### config.mk
export PLATFORM = asap7
export DESIGN_NAME = alu_issue_ctrl
export DESIGN_NICKNAME = d
export VERILOG_FILES = /design/src/rtl/alu_issue_ctrl.sv
export SDC_FILE = /design/constraint.sdc
export NUM_CORES = 1
export LEC_CHECK = 0
export BUFFER_PORTS_ARGS = -buffer_cell BUFx2_ASAP7_75t_R
export CORE_UTILIZATION = 40
export CORNER = WC
export CTS_CLUSTER_SIZE = 40
export DETAILED_ROUTE_END_ITERATION = 10
export GPL_ROUTABILITY_DRIVEN = 0
export HOLD_SLACK_MARGIN = 6.0
export PLACE_DENSITY = 0.68
export SLEW_MARGIN = 40
export SYNTH_ARGS = -nofsm -noshare
export SYNTH_HDL_FRONTEND = slang
export SYNTH_SLANG_ARGS = --single-unit
### constraint.sdc
# times in ps, capacitances in fF
create_clock -name clk -period 1190 [get_ports clk]
set_clock_uncertainty 20 [all_clocks]
set_input_delay 59.5 -clock clk [delete_from_list [all_inputs] [get_ports clk]]
set_output_delay 59.5 -clock clk [all_outputs]
set_load 0.5 [all_outputs]
### src/rtl/alu_issue_ctrl.sv
// alu_issue_ctrl: front-end sequencer for the signed 16-bit ALU.
// Takes one command per valid/ready handshake and drives registered operands,
// a one-hot unit enable and a 2-bit function code to the units. It then waits
// out the units' one-cycle registered latency, captures the selected result
// and flag, and holds that result until downstream accepts it.
module alu_issue_ctrl #(
  parameter int in_data_width  = 16,
  parameter int out_data_width = 16,
  parameter int cnt_width      = 16
) (
  input  logic                             clk,
  input  logic                             rst,
  // command side
  input  logic                             cmd_valid,
  output logic                             cmd_ready,
  input  logic signed [in_data_width-1:0]  A,
  input  logic signed [in_data_width-1:0]  B,
  input  logic        [3:0]                alu_fun,
  // unit drive
  output logic signed [in_data_width-1:0]  op_A,
  output logic signed [in_data_width-1:0]  op_B,
  output logic        [1:0]                alu_fn,
  output logic                             arith_enable,
  output logic                             logic_enable,
  output logic                             cmp_enable,
  output logic                             shift_enable,
  // unit results, registered by the units at the end of ISSUE
  input  logic signed [out_data_width-1:0] arith_out,
  input  logic signed [out_data_width-1:0] logic_out,
  input  logic signed [out_data_width-1:0] cmp_out,
  input  logic signed [out_data_width-1:0] shift_out,
  input  logic                             arith_flag,
  input  logic                             logic_flag,
  input  logic                             cmp_flag,
  input  logic                             shift_flag,
  // result side
  output logic                             res_valid,
  input  logic                             res_ready,
  output logic signed [out_data_width-1:0] result,
  output logic                             res_err,
  output logic        [cnt_width-1:0]      op_count
);

  typedef enum logic [1:0] {
    IDLE    = 2'd0,
    ISSUE   = 2'd1,
    CAPTURE = 2'd2,
    HOLD    = 2'd3
  } state_t;

  state_t                           state_q;
  logic signed [in_data_width-1:0]  opA_q;
  logic signed [in_data_width-1:0]  opB_q;
  logic        [1:0]                fn_q;
  logic        [1:0]                unitSel_q;
  logic        [3:0]                enable_q;
  logic signed [out_data_width-1:0] result_q;
  logic                             resValid_q;
  logic                             resErr_q;
  logic        [cnt_width-1:0]      opCount_q;

  logic        [3:0]                enable_d;
  logic signed [out_data_width-1:0] selOut_d;
  logic                             selFlag_d;
  logic        [cnt_width-1:0]      opCount_d;

  // Decode the incoming unit select into a one-hot enable, bit order {shift, cmp, logic, arith}
  always_comb begin
    enable_d = 4'b0000;
    unique case (alu_fun[3:2])
      2'b00:   enable_d = 4'b0001;
      2'b01:   enable_d = 4'b0010;
      2'b10:   enable_d = 4'b0100;
      2'b11:   enable_d = 4'b1000;
      default: enable_d = 4'b0000;
    endcase
  end

  // Pick the result and flag of the unit chosen by the latched command, plus the wrapping counter increment
  always_comb begin
    selOut_d  = arith_out;
    selFlag_d = arith_flag;
    unique case (unitSel_q)
      2'b00: begin
        selOut_d  = arith_out;
        selFlag_d = arith_flag;
      end
      2'b01: begin
        selOut_d  = logic_out;
        selFlag_d = logic_flag;
      end
      2'b10: begin
        selOut_d  = cmp_out;
        selFlag_d = cmp_flag;
      end
      2'b11: begin
        selOut_d  = shift_out;
        selFlag_d = shift_flag;
      end
      default: begin
        selOut_d  = arith_out;
        selFlag_d = arith_flag;
      end
    endcase
    opCount_d = opCount_q + cnt_width'(1);
  end

  // Sequencer FSM with registered outputs; reset overrides everything, including a mid-flight operation
  always_ff @(posedge clk) begin
    if (rst) begin
      state_q    <= IDLE;
      opA_q      <= '0;
      opB_q      <= '0;
      fn_q       <= '0;
      unitSel_q  <= '0;
      enable_q   <= '0;
      result_q   <= '0;
      resValid_q <= 1'b0;
      resErr_q   <= 1'b0;
      opCount_q  <= '0;
    end else begin
      unique case (state_q)
        IDLE: begin
          if (cmd_valid) begin
            opA_q     <= A;
            opB_q     <= B;
            fn_q      <= alu_fun[1:0];
            unitSel_q <= alu_fun[3:2];
            enable_q  <= enable_d;
            state_q   <= ISSUE;
          end
        end
        ISSUE: begin
          enable_q <= '0;
          state_q  <= CAPTURE;
        end
        CAPTURE: begin
          result_q   <= selOut_d;
          resErr_q   <= ~selFlag_d;
          resValid_q <= 1'b1;
          opCount_q  <= opCount_d;
          state_q    <= HOLD;
        end
        HOLD: begin
          if (res_ready) begin
            resValid_q <= 1'b0;
            state_q    <= IDLE;
          end
        end
        default: begin
          enable_q <= '0;
          state_q  <= IDLE;
        end
      endcase
    end
  end

  // Ready is a state decode, masked while reset is applied so no handshake is seen during reset
  assign cmd_ready = (state_q == IDLE) && !rst;

  assign op_A         = opA_q;
  assign op_B         = opB_q;
  assign alu_fn       = fn_q;
  assign arith_enable = enable_q[0];
  assign logic_enable = enable_q[1];
  assign cmp_enable   = enable_q[2];
  assign shift_enable = enable_q[3];
  assign res_valid    = resValid_q;
  assign result       = result_q;
  assign res_err      = resErr_q;
  assign op_count     = opCount_q;

  // Enables must be one-hot-or-zero and may only be high in ISSUE
  enOneHot : assert property (@(posedge clk) disable iff (rst) $onehot0(enable_q));
  enIssueOnly : assert property (@(posedge clk) disable iff (rst) (|enable_q) |-> (state_q == ISSUE));

endmodule

==> flow_summary.json, run 1 <==
{
  "setup_viol": 0,
  "diodes": 0,
  "fmax_mhz": 1980,
  "slowest_stage": "DFFHQNx1",
  "end_kind": "flip-flop",
  "cap_violations": 0,
  "crit_family": "buffers and inverters",
  "insertion_delay_ps": 93,
  "power_density_nw_per_um2": 1964,
  "grt.m4_usage": 0.05674,
  "clock_sinks": 76,
  "drc": 0,
  "syn_nets": 604,
  "layout_common_cells": "BUFx2, INVx1, DFFHQNx1",
  "root_buffer": "BUFx4",
  "m3_length_um": 579,
  "rsz0062_at_grt": "no",
  "io_buffers": 180,
  "slew_headroom": 0.5073,
  "r2r_slack_ps": 685,
  "rr_worst_depth": 6,
  "dieArea_um2": 201.7,
  "setup_tns_ps": 0,
  "core_um2": 144.3,
  "rows": 44,
  "postRouteAntennaNets": 0,
  "ff_latch_area_um2": 22.19,
  "hold_start": "rst",
  "dp_hpwl_mm": 1.043,
  "tightest_slew_ps": 157.7,
  "peakVddDrop_mv": 0.4934,
  "critPathKind": "flip-flop to flip-flop",
  "cp_cell_sequence": "INVx2 -> NAND2x1 -> BUFx3 -> BUFx3 -> XNOR2x2 -> AND2x2",
  "die_width_um": 14.20,
  "synth_cell_types": 33,
  "yosysWarnings": 1,
  "max_stage_delay_ps": 134,
  "syn_area_um2": 59.56,
  "period_share": 0.4244,
  "area_growth_pct": 24.33,
  "drive_gt1_frac": 0.5598,
  "timing.critical_path.from": "state_q[1]",
  "hold_end": "enable_q[0]",
  "cp_data_arrival_time_ps": 577,
  "syn_inst": 496,
  "via_per_inst": 6.418,
  "clockBufferDepth": 2,
  "final_common_cell": "BUFx2",
  "cp_max_fo": 23,
  "routed_wl_mm": 1.359,
  "grt_remaining_overflow": 0,
  "path_buf_inv": 3,
  "grt_pass1_wl_mm": 2.160,
  "placed_area_um2": 69.33,
  "worstPathRequired_ps": 1262,
  "routed-via-count": 4749,
  "drt_iter0_markers": 117,
  "worstReg2RegStart": "state_q[1]",
  "cts_buffers": 9,
  "grt_max_degree": 46,
  "slew_viol_final": 0,
  "hold_viol": 0,
  "use_m2": 0.1701,
  "ctsHoldBuffers": 38,
  "fillCellCount": 736,
  "ys_seq_area_frac": 0.3721,
  "grt_usage": 0.08350,
  "final_net_count": 756,
  "grtUsagem3": 0.1509,
  "synth_seq_cells": 76,
  "dr.pass1.iters": 3,
  "status": "finished clean",
  "period_minus_slack_ps": 505.0,
  "cts_tree": "built",
  "path_clk_slew_ps": 34,
  "p_leak_nw": 921.3,
  "postCtsSetupRepairBufs": 0,
  "holdCritPathClass": "input port to flip-flop",
  "critPathLaunchType": "flip-flop",
  "r2r-end": "op_count[0]",
  "ioPinCount": 181,
  "start_util": 0.4126,
  "grt_pass1_vias": 4607,
  "cts_max_level": 3,
  "die_y_um": 14.20,
  "top_usage_layer": "M2",
  "crit_path_frequent_cell": "BUFx3",
  "stdcell_area_um2": 74.05,
  "cts.repair.resized": 0,
  "wl_m4_um": 192,
  "drt-wirelength-per-cell_um": 1.836,
  "multiInputGateArea_um2": 26.68,
  "syn_area_per_cell_um2": 0.1201,
  "min_path_cells": 3,
  "m2_length_um": 512
}
-- metrics by stage --
| stage | util | std cells | total power [mW] | setup slack, ps | hold slack [ps] |
|---|---|---|---|---|---|
| 5_1_grt | 0.5130 | 740 | 0.1504 | 655.2 | 11.84 |
| 3_5_place_dp | 0.4803 | 685 | 0.1079 | 687.8 | 85.09 |
| 2_1_floorplan | - | 496 | 0.1007 | 797.4 | 61.99 |
| 6_report | 0.5130 | 740 | 0.1454 | 685.0 | 16.47 |
| 4_1_cts | 0.5110 | 738 | 0.1460 | 687.1 | 14.07 |
| 3_3_place_gp | 0.4744 | 681 | 0.1066 | 668.1 | 84.43 |
-- registers in the layout, summed over array words and instances (netlist names) --
| name | cells |
|---|---|
| state_q | 2 |
| unitSel_q | 2 |
| op_A | 16 |
| enable_q | 4 |
| op_count | 16 |
| res_err | 1 |
| result | 16 |
| alu_fn | 2 |
| op_B | 16 |
| res_valid | 1 |
-- cells in the mapped netlist, drive strengths merged --
library cell / n / area [um^2]
OR4: 6 / 0.6269
OR5: 5 / 0.5832
NOR2: 12 / 1.050
BUF: 85 / 6.984
AOI21: 1 / 0.1166
AO222: 16 / 2.799
AND5: 3 / 0.3499
OA21: 7 / 0.7144
OR2: 5 / 0.4374
DFFHQN: 76 / 22.16
AND4: 5 / 0.5103
AND2: 25 / 2.187
OR3: 10 / 0.8748
OAI21: 5 / 0.5832
AO31: 2 / 0.4666
NAND3: 2 / 0.3208
NAND2: 40 / 3.499
AND3: 9 / 0.8019
INV: 82 / 3.732
XNOR2: 3 / 0.4811
OA211: 56 / 6.532
AO21: 39 / 3.426
NOR3: 2 / 0.3208
-- layout make-up --
cell class,instances,share of cell area
Multi-Input combinational cell,253,0.3603
Sequential cell,76,0.2997
Timing Repair Buffer,226,0.2323
Inverter,82,0.05060
Tap cell,88,0.03465
Clock buffer,15,0.02245
-- cell families (layout without fill, tap and decap cells) --
| group | after synthesis | in the layout | share of synthesized area |
|---|---|---|---|
| AOI/OAI and AO/OA | 126 | 126 | 0.2458 |
| and+or+nand+nor | 124 | 124 | 0.1941 |
| DFF | 76 | 76 | 0.3721 |
| xor gates and xnor gates | 3 | 3 | 0.008078 |
| buffers and inverters | 167 | 323 | 0.1799 |
-- routing by layer --
layer | vias to the layer above | part of all wire
M6 | 0 | 0
M3 | 282 | 0.43
M7 | - | 0
M5 | 0 | 0.054
M2 | 2459 | 0.38
M1 | 1928 | -
M4 | 80 | 0.14
-- power breakdown --
part	total, mW	internal (mW)	switching [mW]
Sequential	0.0698	0.0659	0.00366
Clock	0.0379	0.0188	0.0191
Combinational	0.0377	0.0227	0.0143
-- worst min-delay path: stages --
cell	delay, ps
BUFx2	19
BUFx2	44
NOR2x1	26
-- worst max-delay path by stage --
stage	endpoint	slack [ps]	cells past startpoint
6_report	op_count[0]	685	6
5_1_grt	op_count[0]	655	6
4_1_cts	op_count[0]	687	6
3_5_place_dp	op_count[0]	688	6
3_3_place_gp	op_count[15]	668	6
2_1_floorplan	op_count[12]	797	5
No activity file was read; power rests on OpenSTA's default activity.
==> run 2, diff against run 1 <==
- PLACE_DENSITY: 0.68 -> 0.7
- clock period: 1190 -> 450 ps (I/O delays scaled with it)
==> run 2 against run 1 <==
Sequential share of layout area decreased by 3.1 points. Final area increased by 11%. Worst setup slack got worse by 670 ps. Routed wire length increased by 10%. Maximum frequency increased by 17%. Flip-flop and latch count unchanged. Clock-buffer cell count decreased by 2. Final cell count increased by 16%. Non-clock buffer count increased by 117. Die area unchanged.
==> flow_summary.json, run 2 (same netlist as run 1, synthesis figures left out) <==
{
  "p_leak_nw": 1043,
  "dr.pass1.iters": 4,
  "critPathKind": "flip-flop to flip-flop",
  "final_net_count": 873,
  "dp_cells": 693,
  "rr_worst_depth": 4,
  "die_y_um": 14.20,
  "period_minus_slack_ps": 430.2,
  "via_per_inst": 6.169,
  "diodes": 0,
  "holdCritPathClass": "input port to flip-flop",
  "drt_iter0_markers": 157,
  "drt-wirelength-per-cell_um": 1.746,
  "status": "finished clean",
  "grt_usage": 0.08895,
  "period_share": 0.9560,
  "core_um2": 144.3,
  "cts_max_level": 3,
  "cap_violations": 0,
  "area_growth_pct": 38.34,
  "final_common_cell": "BUFx2",
  "routed_wl_mm": 1.498,
  "grt_pass1_wl_mm": 2.306,
  "power.total_mw": 0.4160,
  "peakVddDrop_mv": 1.748,
  "rsz0062_at_grt": "no",
  "start_util": 0.4126,
  "fmax_mhz": 2325,
  "grt_pass1_vias": 5112,
  "dp_hpwl_mm": 1.039,
  "slew_headroom": 0.5999,
  "min_path_cells": 4,
  "drive_gt1_frac": 0.6247,
  "multiInputGateArea_um2": 26.68,
  "worstPathRequired_ps": 504,
  "cts_buffers": 9,
  "cp_max_fo": 24,
  "slew_viol_final": 0,
  "postRouteAntennaNets": 0,
  "setup_tns_ps": 0,
  "tightest_slew_ps": 128.0,
  "die_width_um": 14.20,
  "layout_common_cells": "BUFx2, INVx1, DFFHQNx1",
  "critPathLaunchType": "flip-flop",
  "grt_max_degree": 38,
  "clock_sinks": 76,
  "fin_cells": 858,
  "io_buffers": 180,
  "routed-via-count": 5293,
  "rows": 44,
  "cts_tree": "built",
  "clockBufferDepth": 2,
  "root_buffer": "BUFx4",
  "grt_remaining_overflow": 0,
  "setup_viol": 0,
  "hold_viol": 0,
  "power_density_nw_per_um2": 5049,
  "dieArea_um2": 201.7,
  "ioPinCount": 181,
  "path_clk_slew_ps": 36,
  "ff_latch_area_um2": 22.16,
  "drc": 0,
  "cp_data_arrival_time_ps": 484,
  "end_kind": "flip-flop",
  "fillCellCount": 716,
  "insertion_delay_ps": 91
}
## run 2: path summary, 6_finish.rpt
| check | slack, ps | start | end |
|---|---|---|---|
| min reg2reg | 91 | op_count[1] | op_count[1] |
| max | 20 | state_q[0] | op_count[15] |
| max reg2reg | 20 | state_q[0] | op_count[15] |
| min | 12 | cmd_valid | state_q[0] |
## run 2: area by class of cell
cell class,count,area share
timing repair buffer,343,0.3061
inverter,82,0.04548
clock inverter,3,0.003362
multi-input combinational,253,0.3238
clock buffer,13,0.02106
tap,88,0.03114
sequential,76,0.2690
## run 2: routing by layer
layer	vias up	GRT usage	wire [um]
M5	0	0.03367	67
M2	2687	0.1750	530
M1	2163	-	-
M4	76	0.04952	203
M7	-	0	0
M6	0	0	0
M3	367	0.1768	697
## run 2: repair_timing
item | in CTS | in global routing
hold buffers | 135 | 14
endpoints found under the hold margin | 64 | 14
gates resized for setup | 0 | 0
setup buffers | 0 | 0
## run 2: where the power goes
part	internal [mW]	switching, mW	total [mW]	leakage (nW)
clock network	0.0602	0.0556	0.116	36.4
registers	0.174	0.00804	0.182	205
logic	0.0723	0.0449	0.118	802
## run 2: worst max-delay path, stage by stage, from the launching register on
cell and delay, ps:
DFFHQNx1 124, BUFx5 76, AND5x1 92, AND5x1 71, AO21x2 27
## run 2: through the flow
step             util  hold WS, ps  cell area (um^2)  worst slack (ps)
2_1_floorplan       -        24.99             59.56             57.43
3_3_place_gp   0.4816        54.29             69.52             26.85
3_5_place_dp   0.4816        54.54             69.52             22.52
4_1_cts        0.5637        6.061             81.37             20.07
5_1_grt        0.5708        6.868             82.39             1.462
6_report       0.5708        12.12             82.39             19.80
==> run 3, diff against run 2 <==
- CORE_UTILIZATION: 40 -> 35
- PLACE_DENSITY: 0.7 -> default
==> run 3 against run 2 <==
Clock power is 14% higher. Via count shrank 2.2%. Highest routed layer unchanged. Critical path type is now flip-flop to output pin. Hold slack got worse by 0.64 ps. Combinational power about the same. Largest power group unchanged. Critical endpoint is now cmd_ready. Final cell count is 1.0% higher.
==> flow_summary.json, run 3 (same netlist as run 1, synthesis figures left out) <==
{
  "die_width_um": 15.04,
  "drive_gt1_frac": 0.6265,
  "drc": 0,
  "period_share": 0.9498,
  "min_path_cells": 5,
  "crit_family": "flip-flops",
  "rows": 48,
  "worstReg2RegStart": "state_q[0]",
  "fillCellCount": 874,
  "insertion_delay_ps": 92,
  "cp_max_fo": 20,
  "dp_cells": 705,
  "m3_length_um": 713,
  "cap_violations": 0,
  "power_density_nw_per_um2": 5218,
  "rsz0062_at_grt": "no",
  "critPathLaunchType": "flip-flop",
  "period_minus_slack_ps": 427.4,
  "slew_headroom": 0.5143,
  "dp_hpwl_mm": 1.107,
  "max_stage_delay_ps": 124,
  "fin_cells": 867,
  "p_leak_nw": 1054,
  "grt.m4_usage": 0.04559,
  "postRouteAntennaNets": 0,
  "worstPathRequired_ps": 408,
  "wl_m4_um": 177,
  "use_m2": 0.1667,
  "root_buffer": "BUFx4",
  "path_clk_slew_ps": 34,
  "cp_cell_sequence": "BUFx2 -> AND3x1 -> BUFx2",
  "place_ws_ps": 43.20,
  "status": "finished clean",
  "grt_remaining_overflow": 0,
  "critPathKind": "flip-flop to output pin",
  "drt-wirelength-per-cell_um": 1.760,
  "rr_worst_depth": 6,
  "top_usage_layer": "M2",
  "fmax_mhz": 2340,
  "hold_viol": 0,
  "final_common_cell": "BUFx2",
  "cts_max_level": 3,
  "placed_area_um2": 70.00,
  "slowest_stage": "DFFHQNx2",
  "start_util": 0.3531,
  "hold_end": "state_q[0]",
  "grt_max_degree": 51,
  "clockBufferDepth": 2,
  "path_buf_inv": 2,
  "crit_path_frequent_cell": "BUFx2",
  "grt_usage": 0.08300,
  "r2r-end": "op_A[7]",
  "cts_buffers": 9,
  "power.total_mw": 0.4330,
  "via_per_inst": 5.970,
  "cts_tree": "built",
  "drt_iter0_markers": 121,
  "layout_common_cells": "BUFx2, INVx1, DFFHQNx1",
  "holdCritPathClass": "input port to flip-flop",
  "ioPinCount": 181,
  "postCtsSetupRepairBufs": 0,
  "routed_wl_mm": 1.526,
  "dr.pass1.iters": 4,
  "setup_viol": 0,
  "worst_slack_ps": 22.60,
  "grt_pass1_wl_mm": 2.473,
  "setup_tns_ps": 0,
  "io_buffers": 180,
  "clock_sinks": 76,
  "end_kind": "output pin",
  "area_growth_pct": 39.32,
  "tightest_slew_ps": 155.4,
  "grt_pass1_vias": 5321,
  "grtUsagem3": 0.1632,
  "final_net_count": 874,
  "die_y_um": 15.04,
  "peakVddDrop_mv": 1.391,
  "core_um2": 168.7,
  "hold_start": "res_ready",
  "m2_length_um": 572,
  "diodes": 0,
  "routed-via-count": 5176,
  "r2r_slack_ps": 30,
  "stdcell_area_um2": 82.97,
  "slew_viol_final": 0,
  "cp_data_arrival_time_ps": 385,
  "dieArea_um2": 226.3
}
-- run 3: cell count changes in the layout (fill, tap and decap cells not counted), sizes merged --
| cell | previous run | this run |
|---|---|---|
| BUF | 356 | 360 |
| INV | 85 | 82 |
-- run 3: worst max path at each step --
| stage | cells after the start | endpoint | start |
|---|---|---|---|
| floorplan | 5 | op_count[12] | op_count[1] |
| global placement | 4 | op_count[12] | state_q[0] |
| detailed placement | 4 | op_count[12] | state_q[0] |
| CTS | 3 | cmd_ready | state_q[0] |
| global route | 3 | cmd_ready | state_q[0] |
| finish | 3 | cmd_ready | state_q[0] |
-- run 3: routing by layer --
metal | share of wire | vias up
M7 | 0 | -
M6 | 0 | 0
M5 | 0.041 | 0
M4 | 0.12 | 74
M3 | 0.47 | 285
M2 | 0.37 | 2652
M1 | - | 2165
-- run 3: metrics by stage --
stage / hold slack [ps] / util
2_1_floorplan: 24.99 / -
3_3_place_gp: 50.72 / 0.4150
3_5_place_dp: 51.73 / 0.4150
4_1_cts: 6.232 / 0.4907
5_1_grt: 7.380 / 0.4920
6_report: 11.48 / 0.4920
-- run 3: report_power, final --
part	internal (mW)	switching, mW
sequential	0.174	0.00786
combinational	0.0733	0.0450
clock	0.0767	0.0550
total	0.324	0.108
-- run 3: area by class of cell --
cell class	count	area, um^2	share of cell area
multi-input combinational	253	26.68	0.3216
timing repair buffer	344	25.25	0.3043
sequential	76	22.18	0.2673
inverter	82	3.747	0.04516
tap	96	2.799	0.03374
clock buffer	16	2.318	0.02794
-- run 3: worst register-to-register path, stage by stage, from the launching register on --
cell and delay [ps]:
DFFHQNx2 133, NAND3x1 46, BUFx6f 47, BUFx6f 61
NAND2x1 24, OA211x2 57, BUFx2 32
-- run 3: what timing repair did --
action / 4_1_cts / 5_1_grt
setup endpoints to repair: 1 / 0
hold endpoints to repair: 63 / 3
hold buffers: 143 / 3
gates resized for setup: 1 / 0
